[config.mk]
export PLATFORM = ihp-sg13g2
export DESIGN_NAME = serial_subtractor32
export DESIGN_NICKNAME = d
export VERILOG_FILES = /design/src/rtl/subtractor_pkg.sv /design/src/rtl/onebit_full_subtractor.sv /design/src/rtl/serial_subtractor32.sv
export SDC_FILE = /design/constraint.sdc
export NUM_CORES = 1
export LEC_CHECK = 0
export ABC_AREA = 1
export BUFFER_PORTS_ARGS = -buffer_cell sg13g2_buf_2
export CAP_MARGIN = 20
export CORE_MARGIN = 22
export CORE_UTILIZATION = 60
export CTS_CLUSTER_DIAMETER = 120
export DETAILED_ROUTE_END_ITERATION = 10
export PLACE_DENSITY = 0.95
export SLEW_MARGIN = 20
export SYNTH_ARGS = -nofsm -noshare
export SYNTH_HDL_FRONTEND = slang
export SYNTH_SLANG_ARGS = --single-unit
[constraint.sdc]
create_clock -name clk -period 2.1 [get_ports clk]
set_input_delay 0.21 -clock clk [delete_from_list [all_inputs] [get_ports clk]]
set_output_delay 0.21 -clock clk [all_outputs]
set_load 0.02 [all_outputs]
[src/rtl/subtractor_pkg.sv]
// Shared definitions for the bit-serial subtractor: default width, FSM state
// encoding and the two's-complement overflow rule.
package subtractor_pkg;

    localparam int DEFAULT_WIDTH = 32;

    typedef logic [1:0] state_t;

    localparam state_t S_IDLE = 2'b00;
    localparam state_t S_RUN  = 2'b01;
    localparam state_t S_DONE = 2'b10;

    // Subtraction overflows only when operand signs differ and the result's
    // sign departs from the minuend's sign.
    function automatic logic sub_overflow(input logic a_msb,
                                          input logic b_msb,
                                          input logic d_msb);
        return (a_msb != b_msb) && (d_msb != a_msb);
    endfunction

endpackage

[src/rtl/onebit_full_subtractor.sv]
// Combinational one-bit full subtractor: difference and borrow out of x - y - br.
module onebit_full_subtractor (
    input  logic x,
    input  logic y,
    input  logic br_in,
    output logic d,
    output logic br_out
);

    assign d      = x ^ y ^ br_in;
    assign br_out = (~x & y) | (~(x ^ y) & br_in);

endmodule

[src/rtl/serial_subtractor32.sv]
// Bit-serial subtractor: one bit per cycle, LSB first, through a single reused
// one-bit full subtractor. Results are registered and held until the next completion.
module serial_subtractor32
    import subtractor_pkg::*;
#(
    parameter int WIDTH = DEFAULT_WIDTH
) (
    input  logic             clk,
    input  logic             rst_n,
    input  logic             start,
    input  logic [WIDTH-1:0] a,
    input  logic [WIDTH-1:0] b,
    input  logic             bin,
    output logic             busy,
    output logic             done,
    output logic [WIDTH-1:0] diff,
    output logic             bout,
    output logic             ovf
);

    localparam int CNT_W = $clog2(WIDTH + 1);

    state_t             state_q, state_d;
    logic [CNT_W-1:0]   cnt_q, cnt_d;
    logic [WIDTH-1:0]   a_q, a_d;
    logic [WIDTH-1:0]   b_q, b_d;
    logic               a_msb_q, a_msb_d;
    logic               b_msb_q, b_msb_d;
    logic               br_q, br_d;
    logic [WIDTH-1:0]   res_q, res_d;
    logic [WIDTH-1:0]   diff_q, diff_d;
    logic               bout_q, bout_d;
    logic               ovf_q, ovf_d;

    logic               bit_d;
    logic               bit_br;
    logic               last_bit;

    // Operand registers shift right each RUN cycle, so bit 0 is always the
    // current bit; the sign bits are kept aside for the overflow check.
    onebit_full_subtractor u_fs (
        .x      (a_q[0]),
        .y      (b_q[0]),
        .br_in  (br_q),
        .d      (bit_d),
        .br_out (bit_br)
    );

    assign last_bit = (cnt_q == CNT_W'(WIDTH - 1));

    always_comb begin
        // NOTE: every signal gets a default here so no path leaves it unassigned
        // and no latch is inferred.
        state_d = state_q;
        cnt_d   = cnt_q;
        a_d     = a_q;
        b_d     = b_q;
        a_msb_d = a_msb_q;
        b_msb_d = b_msb_q;
        br_d    = br_q;
        res_d   = res_q;
        diff_d  = diff_q;
        bout_d  = bout_q;
        ovf_d   = ovf_q;

        case (state_q)
            S_IDLE: begin
                if (start) begin
                    a_d     = a;
                    b_d     = b;
                    a_msb_d = a[WIDTH-1];
                    b_msb_d = b[WIDTH-1];
                    br_d    = bin;
                    cnt_d   = '0;
                    state_d = S_RUN;
                end
            end

            S_RUN: begin
                a_d   = a_q >> 1;
                b_d   = b_q >> 1;
                br_d  = bit_br;
                res_d = {bit_d, res_q[WIDTH-1:1]};
                cnt_d = cnt_q + CNT_W'(1);
                if (last_bit) begin
                    diff_d  = {bit_d, res_q[WIDTH-1:1]};
                    bout_d  = bit_br;
                    ovf_d   = sub_overflow(a_msb_q, b_msb_q, bit_d);
                    state_d = S_DONE;
                end
            end

            S_DONE: begin
                state_d = S_IDLE;
            end

            default: begin
                state_d = S_IDLE;
            end
        endcase
    end

    // NOTE: the datapath registers are reset too, so the outputs and the
    // internal borrow read zero immediately when rst_n falls.
    always_ff @(posedge clk or negedge rst_n) begin
        if (!rst_n) begin
            state_q <= S_IDLE;
            cnt_q   <= '0;
            a_q     <= '0;
            b_q     <= '0;
            a_msb_q <= 1'b0;
            b_msb_q <= 1'b0;
            br_q    <= 1'b0;
            res_q   <= '0;
            diff_q  <= '0;
            bout_q  <= 1'b0;
            ovf_q   <= 1'b0;
        end else begin
            // NOTE: non-blocking assignments keep every register sampling the
            // pre-edge values regardless of statement order.
            state_q <= state_d;
            cnt_q   <= cnt_d;
            a_q     <= a_d;
            b_q     <= b_d;
            a_msb_q <= a_msb_d;
            b_msb_q <= b_msb_d;
            br_q    <= br_d;
            res_q   <= res_d;
            diff_q  <= diff_d;
            bout_q  <= bout_d;
            ovf_q   <= ovf_d;
        end
    end

    assign busy = (state_q == S_RUN);
    assign done = (state_q == S_DONE);
    assign diff = diff_q;
    assign bout = bout_q;
    assign ovf  = ovf_q;

endmodule
* After elaboration in Yosys (flattened, before gate mapping)
Index checks and enable logic that the tools add are counted.
** Cells by class
- Muxes and demuxes :: 11
- Reduce and logical (&&, ||, !) cells :: 7
- Add/sub/neg operators :: 1
- Bitwise operators :: 7
- Equal/unequal tests :: 7
** Operator list (number)
- $pmux W32 S2 :: 2
- $mux W32 :: 2
- $pmux W6 S2 :: 1
- $reduce_and A2 Y1 :: 4
- $add A6 B1 Y6 const B :: 1
- $eq A6 B5 Y1 const B :: 1
- $mux W6 :: 1
- $mux W2 :: 2
- $pmux W2 S2 :: 1
- $and A1 B1 Y1 :: 2
- $eq A2 B1 Y1 const B :: 1
- $eq A2 B2 Y1 const B :: 1
- $logic_not A2 Y1 :: 1
- $ne A1 B1 Y1 :: 2
- $ne A2 B1 Y1 const B :: 1
- $ne A2 B2 Y1 const B :: 1
- $not A1 Y1 :: 2
- $pmux W1 S2 :: 1
- $reduce_bool A2 Y1 :: 1
- $xor A1 B1 Y1 :: 2
- $logic_and A1 B1 Y1 :: 1
- $mux W1 :: 1
- $or A1 B1 Y1 :: 1
** Word-level totals
- Word-level logic and storage cells :: 44
- Flip-flop bits (word level) :: 141
- Bits of input ports :: 68
- Output and inout bits :: 36

* Depth between registers and ports, before layout
Gate-level depths: netlist of run 1.
- Depth after elaboration :: 5
- Gate-level depth with buffers :: 9
- Mapped depth without buffers :: 8

* Modules after synthesis
Synthesis of run 1 repeated with hierarchy kept, for this count alone.
** Second synthesis, totals
- Cell total of the unflattened synthesis :: 651
- Area, all modules :: 11355.8 sq um
** Modules (own cells, without submodules)
- serial_subtractor32 :: times used 1, sequential area each 6858.4 sq um, area each 11266.9 sq um, cells an instance 640
- onebit_full_subtractor :: times used 1, sequential area each 0.0 sq um, area each 88.9 sq um, cells an instance 11

* Worst setup path before layout of run 1
No wires, ideal clock.
- Kind :: register -> register
- Start point :: register cnt_q[0]
- End point :: register diff_q[10] (netlist: diff[10])
- Buffers on the path :: 3
- Cell stages (with the launch flop) :: 8
- Required time :: 1.974 ns
- Period minus slack after synthesis :: 0.974 ns
- Setup slack :: 1.126 ns
- Arrival time :: 0.848 ns
- Library setup time :: 0.126 ns
- Path through :: dfrbpq_1 > nand3_1 > nor3_2 > nand3_1 > buf_4 > buf_8 > buf_8 > o21ai_1
** Between the ends
- Longest elaborated chain between the ends :: 2
** RTL lines
- from (decl) :: RTL line serial_subtractor32.sv:24 : logic [CNT_W-1:0] cnt_q, cnt_d;
- from (signal assigned) :: RTL line serial_subtractor32.sv:122 : cnt_q <= cnt_d;
- $eq A6 B5 Y1 :: RTL line serial_subtractor32.sv:49 : assign last_bit = (cnt_q == CNT_W'(WIDTH - 1));
- $reduce_and A2 Y1 (no source line)
- to (signal assigned) :: RTL line serial_subtractor32.sv:129 : diff_q <= diff_d;
- to (decl) :: RTL line serial_subtractor32.sv:31 : logic [WIDTH-1:0] diff_q, diff_d;
Every way passes these cells.
A chain may end at the register's enable or synchronous reset.

* Worst setup path in the final report of run 1
- Start point :: register state_q[0]
- End point :: register b_q[19]
** Between the ends
- Longest elaborated chain between the ends :: 3
- Elaborated cells on any way between the ends :: 6
- Those cells by class :: eq/ne (2); mux (1); reduce/logical (3)
** RTL lines
- from (decl) :: RTL line serial_subtractor32.sv:23 : state_t state_q, state_d;
- from (signal assigned) :: RTL line serial_subtractor32.sv:121 : state_q <= state_d;
- $eq A2 B1 Y1 / $logic_not A2 Y1 (equally long branches) :: RTL line serial_subtractor32.sv:66 : case (state_q)
- $reduce_bool A2 Y1 (no source line) / $ne A2 B2 Y1 (equally long branches)
- $reduce_and A2 Y1 (no source line)
- to (signal assigned) :: RTL line serial_subtractor32.sv:110 : b_q <= '0;
- to (signal assigned) :: RTL line serial_subtractor32.sv:124 : b_q <= b_d;
- to (decl) :: RTL line serial_subtractor32.sv:26 : logic [WIDTH-1:0] b_q, b_d;
Parallel ways exist; a longest one is shown, timed or not.

==> results of run 1 <==
## kinds of logic after synthesis
| family | synth area share [%] |
|---|---|
| xor gates and xnor gates | 0.131 |
| AOI/OAI and AO/OA | 19.1 |
| and+or+nand+nor | 11.0 |
| buffers and inverters | 8.05 |
| DFF | 61.7 |
## per-stage QoR
step	instances	hold slack, ns	worst slack [ns]	util, %	instance area (um2)
after global placement	809	0.272	0.668	68.1	12200
after detailed placement	809	0.279	0.572	68.1	12200
after floorplan	662	0.262	1.13	-	11100
after CTS	891	0.00116	0.568	75.1	13500
final	899	0.0133	0.539	75.8	13600
after global routing	899	0.000983	0.409	75.8	13600
## power groups by stage
stage                     combinational, W  clock [W]  sequential [W]
after global routing               0.00287    0.00205         0.00572
after floorplan                    0.00167          0         0.00569
after detailed placement           0.00248          0         0.00569
after global placement             0.00231          0         0.00563
after CTS                          0.00253    0.00191         0.00566
final                              0.00256    0.00190         0.00566
## registers in the layout (all words and copies together), names as in the netlist
name     count
state_q      2
diff        32
a_q         32
br_q         1
ovf          1
cnt_q        6
res_q       31
bout         1
b_q         32
a_msb_q      1
b_msb_q      1
## path summary, 6_finish.rpt
| check | depth (start not counted) | slack [ns] | to |
|---|---|---|---|
| worst min-delay path | 3 | 0.01 | a_q[25] |
| worst min register to register | 2 | 0.29 | cnt_q[4] |
| min in group asynchronous | 2 | 0.15 | b_q[25] |
| max in group asynchronous | 4 | 1.45 | b_q[5] |
| worst max register to register | 8 | 0.54 | b_q[19] |
| worst max-delay path | 8 | 0.54 | b_q[19] |
## worst max-delay path: stages, from the launching register on
cell and delay [ns]:
dfrbpq_1 0.25, nand2_1 0.23, inv_4 0.08, buf_1 0.16
buf_1 0.16, buf_1 0.15, buf_1 0.19, o21ai_1 0.10
o21ai_1 0.10
## Yosys cell counts (all sizes together)
cell    instances  area [um2]
inv            78         432
buf            45         463
xnor2           1        14.5
nand4           1        10.9
dfrbpq        140        6860
o21ai         191        1730
a21o            2        25.4
nand2         114         827
nand3           4        36.3
nor2b           1        9.07
a21oi          40         363
nor2           44         323
nor3            1        16.3
## area by class of cell
cell class / instances / area [um2] / share of cell area, %
multi-input cells: 399 / 3360 / 24.6
inverters: 78 / 432 / 3.17
flip-flops and latches: 140 / 6860 / 50.3
repair buffers: 221 / 2060 / 15.1
clock buffers: 49 / 856 / 6.28
clock inverters: 12 / 65.3 / 0.479
## what timing repair did
item | 4_1_cts | 5_1_grt
setup buffers | 0 | 0
hold buffers | 21 | 8
endpoints found under the hold margin | 23 | 8
## metal layers
layer | GRT usage [%] | up-vias | share of wire [%]
Metal5 | 0 | - | 0
Metal4 | 0.0687 | 0 | 3.9
Metal3 | 13.6 | 151 | 43
Metal2 | 23.2 | 2382 | 53
Metal1 | - | 2733 | -
==> reports/results.tsv, run 1 <==
metric	value	unit
Clock Tree Buf Depth	3	
sequential area share after synthesis	61.7	%
antenna viol nets, final	0	
worst path arrival time	1.86	ns
Clk Latency, worst-skew pair	0.43	ns
Startpoint Class	flop	
DP Wirelength	16100	um
fmax	641	MHz
CTS Sinks	140	
# diodes	0	
Worst Setup End Kind	flop	
cell row count	35	
worst hold-check path type	input pin to flop	
core footprint	0.0180	mm2
max-fanout violation count	1	
Leakage	384	nW
Metal4 wire len	841	um
area of the mapped netlist	0.0111	mm2
largest net degree at the start of global routing	17	
Relative slew margins	88.3	%
Fin. Hold Viols	0	
Die ar.	0.0324	mm2
GR Overflow Total	0	
antenna violations before repair	0	
synthesized area per cell	16.8	um2
CTS tree	built	
Pint	0.00739	W
CTS resizes	0	
Worst Min Path Start	a[25]	
skew final	0.0125	ns
MaxCap Viol Count	0	
RSZ-0062 raised after global routing	false	
PD cells	743	mW/mm2
Routed wire per std cell	24.2	um
DRT Metal2 WL	11500	um
commonest non-fill, non-tap cells in the layout	o21ai_1 (191), dfrbpq_1 (140), nand2_1 (114)	
RePlAce Congestion	0.544	
CTS Buf Count	49	
vias per cell	5.86	
final setup TNS	0	ns
vias in the first global route	5295	
Metal3 WL	9370	um
Reg clk slew, reported paths	0.04	ns
drc violations	0	
Synth Net Count	730	
crit path max fanout	8	
worst endpoint required time	2.40	ns
IO Pins	104	
Tcrit/Tclk final	74.3	%
Synthesis Warnings	1	
Tapcells	0	
failing checks	max-fanout violations	
Clock power frac	18.8	%
status	finished with violations	
Sw Ratio	27.0	%
sequential group share of total power	55.9	%
DRT Wirelength	21700	um
Root Buffer	buf_4	
worst setup path start	state_q[0]	
fin nets	957	
combinational power share	25.3	%
number of port buffers	103	
Setup Crit Path Kind	flop to flop	
Worst R2R Start	state_q[0]	
peak supply drop	6.40	mV
first-pass GRT wire length	34300	um
P_sw	0.00274	W
Mapped Cells	662	
DR pass1 iterations	6	
leading cell type in the layout, fill and taps excluded	o21ai_1	
Slew Limit Fails	0	
starting density of the core	61.8	%
initial DRC count	317	
Worst Tran Pin Value	0.292	ns
# fillers	693	
H-tree depth	5	
Design Power	0.0101	W
Die X	180	um
Area growth, synth to finish	22.6	%
Die Span Y	180	um
distinct cell type count after synthesis	19	
flops & latches, synth	140	
vias	5266	
share of layout cells above drive strength 1	17.6	%
Final Critical Period	1.56	ns
gr usage total	8.92	%
final setup violation count	0	
(Power assumes the default switching activity.)
==> run 2, diff against run 1 <==
CORE_UTILIZATION = 51   (was 60)
PLACE_DENSITY = 0.87   (was 0.95)
clock period = 1.3 ns   (was 2.1 ns; I/O delays follow)
==> run 2 against run 1 <==
  * The flow still finishes with violations (max-fanout violations)
  * Maximum frequency rose by 24%
  * Clock skew rose by 0.0020 ns
  * Combinational power up 70%
  * Count of clock-buffer cells in the layout is the same
  * Die area increased by 13%
  * Via count increased by 0.51%
  * Total power grew 84%
  * Register-to-register slack got worse by 0.50 ns
  * Global-route usage shrank 0.69 points
  * Final area rose by 7.5%
  * Worst hold slack gained 0.0061 ns
  * Critical path type unchanged
  * Largest cell class unchanged
  * Highest routed layer unchanged
==> reports/results.tsv, run 2 (synthesized netlist as in run 1, its figures left out) <==
metric	value	unit	change
status	finished with violations		unchanged
failing checks	max-fanout violations		unchanged
final non-filler cell area	0.0147	mm2	was 0.0136 mm2
Tcrit/Tclk final	96.6	%	was 74.3%
Die Span Y	192	um	was 180 um
worst path arrival time	1.48	ns	was 1.86 ns
Routed wire per std cell	24.1	um	was 24.2 um
Slew Limit Fails	0		unchanged
DR pass1 iterations	4		was 6
first-pass GRT wire length	35100	um	was 34300 um
DRT Wirelength	22200	um	was 21700 um
Leakage	540	nW	was 384 nW
# fillers	914		was 693
worst hold-check path type	input pin to flop		unchanged
number of port buffers	103		unchanged
fin nets	982		was 957
RSZ-0062 raised after global routing	false		unchanged
Clock power frac	27.8	%	was 18.8%
WHS	0.0194	ns	was 0.0133 ns
Relative slew margins	90.3	%	was 88.3%
RePlAce Congestion	0.554		was 0.544
final setup violation count	0		unchanged
Setup Crit Path Kind	flop to flop		unchanged
Multi-input gate area	0.00336	mm2	about the same
final setup TNS	0	ns	unchanged
skew final	0.0144	ns	was 0.0125 ns
CTS tree	built		unchanged
Startpoint Class	flop		unchanged
Final Critical Period	1.26	ns	was 1.56 ns
antenna viol nets, final	0		unchanged
vias per cell	5.73		was 5.86
sequential group share of total power	48.9	%	was 55.9%
antenna violations before repair	0		unchanged
Hold Path Depth	3		unchanged
DP Wirelength	15600	um	was 16100 um
combinational power share	23.3	%	was 25.3%
Worst Setup End Kind	flop		unchanged
GR Overflow Total	0		unchanged
Worst Slack Setup Final	0.0437	ns	was 0.539 ns
Fin. Hold Viols	0		unchanged
starting density of the core	52.5	%	was 61.8%
CTS Buf Count	49		unchanged
worst endpoint required time	1.52	ns	was 2.40 ns
CTS Sinks	140		unchanged
cell row count	38		was 35
Sw Ratio	25.4	%	was 27.0%
Worst Reg-to-Reg Cells	7		was 8
PD cells	1270	mW/mm2	was 743 mW/mm2
Pint	0.0139	W	was 0.00739 W
# diodes	0		unchanged
MaxCap Viol Count	0		unchanged
Die X	192	um	was 180 um
H-tree depth	5		unchanged
FF+latch area	0.00686	mm2	unchanged
Root Buffer	buf_8		was buf_4
max-fanout violation count	1		unchanged
vias	5293		was 5266
IO Pins	104		unchanged
placement-stage cell area	0.0124	mm2	was 0.0122 mm2
Die ar.	0.0367	mm2	was 0.0324 mm2
largest net degree at the start of global routing	17		unchanged
dpl ws	0.0132	ns	was 0.572 ns
P_sw	0.00474	W	was 0.00274 W
leading cell type in the layout, fill and taps excluded	o21ai_1		unchanged
Area growth, synth to finish	31.9	%	was 22.6%
peak supply drop	14.5	mV	was 6.40 mV
Reg clk slew, reported paths	0.02	ns	was 0.04 ns
post-layout util	69.2	%	was 75.8%
crit path max fanout	8		unchanged
Clock Tree Buf Depth	3		unchanged
initial DRC count	351		was 317
gr usage total	8.23	%	was 8.92%
Worst Tran Pin Value	0.243	ns	was 0.292 ns
commonest non-fill, non-tap cells in the layout	o21ai_1 (191), dfrbpq_1 (140), buf_2 (118)		was o21ai_1 (191), dfrbpq_1 (140), nand2_1 (114)
vias in the first global route	5486		was 5295
drc violations	0		unchanged
core footprint	0.0212	mm2	was 0.0180 mm2
Clk Latency, worst-skew pair	0.37	ns	was 0.43 ns
fmax	796	MHz	was 641 MHz
share of layout cells above drive strength 1	19.7	%	was 17.6%
Tapcells	0		unchanged
[run 2: cell count changes in the layout (fill, tap and decap cells not counted)]
cell and change:
buf_1 -4, buf_16 +16, buf_2 +13, buf_4 -28, buf_8 +22, dlygate4sd3_1 +6, nand2_1 -1, nand2_2 +1
[run 2: worst max-delay path: stages (launching register included)]
cell,delay [ns]
dfrbpq_1,0.22
nand3_1,0.16
nor3_2,0.15
nand3_1,0.11
buf_4,0.10
buf_4,0.09
buf_1,0.14
o21ai_1,0.14
[run 2: final timing paths]
check | from | endpoint | slack [ns]
worst min register to register | cnt_q[4] | cnt_q[4] | 0.28
min in group asynchronous | rst_n | b_q[26] | 0.03
worst max-delay path | cnt_q[0] | diff[3] | 0.04
worst max register to register | cnt_q[0] | diff[3] | 0.04
max in group asynchronous | rst_n | diff[23] | 0.82
worst min-delay path | b[24] | b_q[24] | 0.02
[run 2: per-stage QoR]
step	total power, W	std cells
2_1_floorplan	0.0119	662
3_3_place_gp	0.0130	821
6_report	0.0187	924
3_5_place_dp	0.0132	822
5_1_grt	0.0196	924
4_1_cts	0.0186	920
[run 2: final cells by class]
| type | count | share of cell area [%] |
|---|---|---|
| flip-flops and latches | 140 | 46.8 |
| multi-input cells | 399 | 22.9 |
| repair buffers | 246 | 16.6 |
| clock buffers | 49 | 10.3 |
| inverters | 78 | 2.95 |
| clock inverters | 12 | 0.446 |
[run 2: layer usage]
| layer | track usage (%) | routed length, um |
|---|---|---|
| Metal2 | 20.6 | 11800 |
| Metal3 | 13.1 | 9860 |
| Metal4 | 0.147 | 610 |
| Metal5 | 0 | 0 |
[run 2: timing repair]
item,CTS,global route
hold endpoints to repair,37,0
hold buffers,35,0
endpoints found under the setup margin,6,30
setup buffers,2,4
pin swaps,1,2
gates cloned,0,0
resized for setup,6,7
[run 2: power by group through the flow]
stage | clock network (W) | registers, W | logic (W)
6_report | 0.00519 | 0.00912 | 0.00436
5_1_grt | 0.00545 | 0.00925 | 0.00489
4_1_cts | 0.00523 | 0.00913 | 0.00425
3_5_place_dp | 0 | 0.00916 | 0.00407
3_3_place_gp | 0 | 0.00910 | 0.00389
2_1_floorplan | 0 | 0.00919 | 0.00269
==> run 3, diff against run 2 <==
CORE_UTILIZATION = 52   (was 51)
CTS_BUF_LIST = sg13g2_buf_2   (was default)
PLACE_DENSITY = 0.89   (was 0.87)
==> run 3 against run 2 <==
  * The flow still finishes with violations (max-fanout violations)
  * Highest routed layer unchanged
  * Sequential share of layout area increased by 1.9 points
  * Largest cell class unchanged
  * Critical path type unchanged
  * Maximum frequency up 1.7%
  * Clock skew up 0.0020 ns
  * Final cell count is 4.1% higher
  * Critical path depth is 1 lower
  * Global-route usage increased by 0.16 points
==> reports/results.tsv, run 3 (synthesized netlist as in run 1, its figures left out) <==
metric	value	unit	change
RePlAce Congestion	0.553		was 0.554
Startpoint Class	flop		unchanged
MaxCap Viol Count	0		unchanged
final setup violation count	0		unchanged
vias in the first global route	5562		was 5486
fmax	809	MHz	was 796 MHz
Routed wire per std cell	23.4	um	was 24.1 um
GR Overflow Total	0		unchanged
first-pass GRT wire length	35300	um	was 35100 um
Max stage delay cell, worst path	dfrbpq_1		unchanged
starting density of the core	53.0	%	was 52.5%
initial DRC count	214		was 351
Leakage	537	nW	was 540 nW
PD cells	1080	mW/mm2	was 1270 mW/mm2
Reg clk slew, reported paths	0.06	ns	was 0.02 ns
worst path cell trace	nand3_1 > nor3_2 > nand3_1 > buf_2 > buf_1 > o21ai_1		was nand3_1 > nor3_2 > nand3_1 > buf_4 > buf_4 > buf_1 > o21ai_1
Critical Path Max Stage Delay	0.23	ns	was 0.22 ns
CTS tree	built		unchanged
H-tree depth	5		unchanged
Clk Latency, worst-skew pair	0.42	ns	was 0.37 ns
core footprint	0.0210	mm2	was 0.0212 mm2
Worst Setup End Kind	flop		unchanged
Slew Limit Fails	0		unchanged
Buf/Inv on CP	2		was 3
leading cell type in the layout, fill and taps excluded	o21ai_1		unchanged
gr usage total	8.39	%	was 8.23%
delay-heaviest family, CP	simple AND/OR/NAND/NOR gates		unchanged
max-fanout violation count	1		unchanged
Tapcells	0		unchanged
Die Span Y	190	um	was 192 um
most used cell, CP	nand3_1		
number of port buffers	103		unchanged
skew final	0.0164	ns	was 0.0144 ns
status	finished with violations		unchanged
Die ar.	0.0362	mm2	was 0.0367 mm2
peak supply drop	27.3	mV	was 14.5 mV
worst path arrival time	1.50	ns	was 1.48 ns
share of layout cells above drive strength 1	18.7	%	was 19.7%
Tcrit/Tclk final	95.0	%	was 96.6%
Root Buffer	buf_2		was buf_8
worst hold-check path type	input pin to async pin		was input pin to flop
DR pass1 iterations	5		was 4
cell row count	38		unchanged
Area growth, synth to finish	26.9	%	was 31.9%
drc violations	0		unchanged
commonest non-fill, non-tap cells in the layout	o21ai_1 (191), buf_2 (169), dfrbpq_1 (140)		was o21ai_1 (191), dfrbpq_1 (140), buf_2 (118)
Fin. Hold Viols	0		unchanged
r2r setup slk	0.06	ns	was 0.04 ns
fin nets	1020		was 982
# diodes	0		unchanged
antenna violations before repair	0		unchanged
Final Critical Period	1.24	ns	was 1.26 ns
vias	5518		was 5293
post-layout util	67.3	%	was 69.2%
Clock Tree Buf Depth	3		unchanged
Die X	190	um	was 192 um
Metal4 wire len	1350	um	was 610 um
antenna viol nets, final	0		unchanged
Relative slew margins	90.4	%	was 90.3%
largest net degree at the start of global routing	17		unchanged
Worst Tran Pin Value	0.242	ns	was 0.243 ns
DRT Metal2 WL	11500	um	was 11800 um
vias per cell	5.74		was 5.73
CTS Sinks	140		unchanged
Setup Crit Path Kind	flop to flop		unchanged
IO Pins	104		unchanged
failing checks	max-fanout violations		unchanged
CTS Buf Count	49		unchanged
crit path max fanout	8		unchanged
DP Wirelength	15500	um	was 15600 um
Metal3 WL	9670	um	was 9860 um
DRT Wirelength	22500	um	was 22200 um
worst endpoint required time	1.57	ns	was 1.52 ns
Design Power	0.0152	W	was 0.0187 W
[run 3: cell types whose count changed in the layout (fill, tap and decap cells not counted)]
cell,before,now
buf_16,16,0
dlygate4sd3_1,35,65
inv_2,1,2
buf_8,38,3
inv_1,88,87
buf_1,83,94
buf_2,118,169
buf_4,5,2
[run 3: per-layer routing]
| metal | vias to the layer above | GRT usage (%) | part of all wire [%] |
|---|---|---|---|
| Metal1 | 2854 | - | - |
| Metal2 | 2454 | 20.7 | 51 |
| Metal3 | 210 | 13.1 | 43 |
| Metal4 | 0 | 0.658 | 6.0 |
| Metal5 | - | 0 | 0 |
[run 3: worst paths after layout]
path	depth (start not counted)	startpoint	endpoint
worst max-delay path	6	cnt_q[0]	diff[23]
worst min-delay path	2	rst_n	b_q[21]
worst max register to register	6	cnt_q[0]	diff[23]
worst min register to register	2	diff[21]	diff[21]
max in group asynchronous	3	rst_n	b_q[12]
min in group clk	7	start	b_q[0]
[run 3: layout make-up]
cell class                 instances  area (um2)
timing repair buffer             284        2930
multi-input combinational        399        3360
clock inverter                    12        65.3
fill                             940        6860
clock buffer                      49         445
inverter                          78         434
sequential                       140        6860
[run 3: stage by stage]
step,setup TNS (ns),hold slack [ns],instances,area [um2],setup WS [ns]
after floorplan,0,0.227,662,11100,0.326
after global placement,0,0.271,826,12400,0.148
after detailed placement,0,0.280,827,12400,0.0476
after CTS,0,0.00194,953,14000,0.0113
after global routing,-0.0998,0.0311,962,14100,-0.0152
final,0,0.0893,962,14100,0.0644
[run 3: repair_timing]
item / in CTS / in global routing
hold endpoints to repair: 66 / 1
endpoints found under the setup margin: 1 / 39
hold buffers: 64 / 1
pin swaps: 0 / 2
gates resized for setup: 5 / 11
setup buffers: 1 / 8
[run 3: where the power goes]
group | internal, W | switching, W
logic | 0.00175 | 0.00264
registers | 0.00852 | 0.000537
clock network | 0.000767 | 0.00102
total | 0.0110 | 0.00419
[run 3: worst register-to-register path: cells and delay by family, from the launching register on]
| family | cells | stage delay [ns] |
|---|---|---|
| AOI/OAI and AO/OA | 1 | 0.10 |
| buffers and inverters | 2 | 0.29 |
| DFF | 1 | 0.23 |
| and+or+nand+nor | 3 | 0.48 |
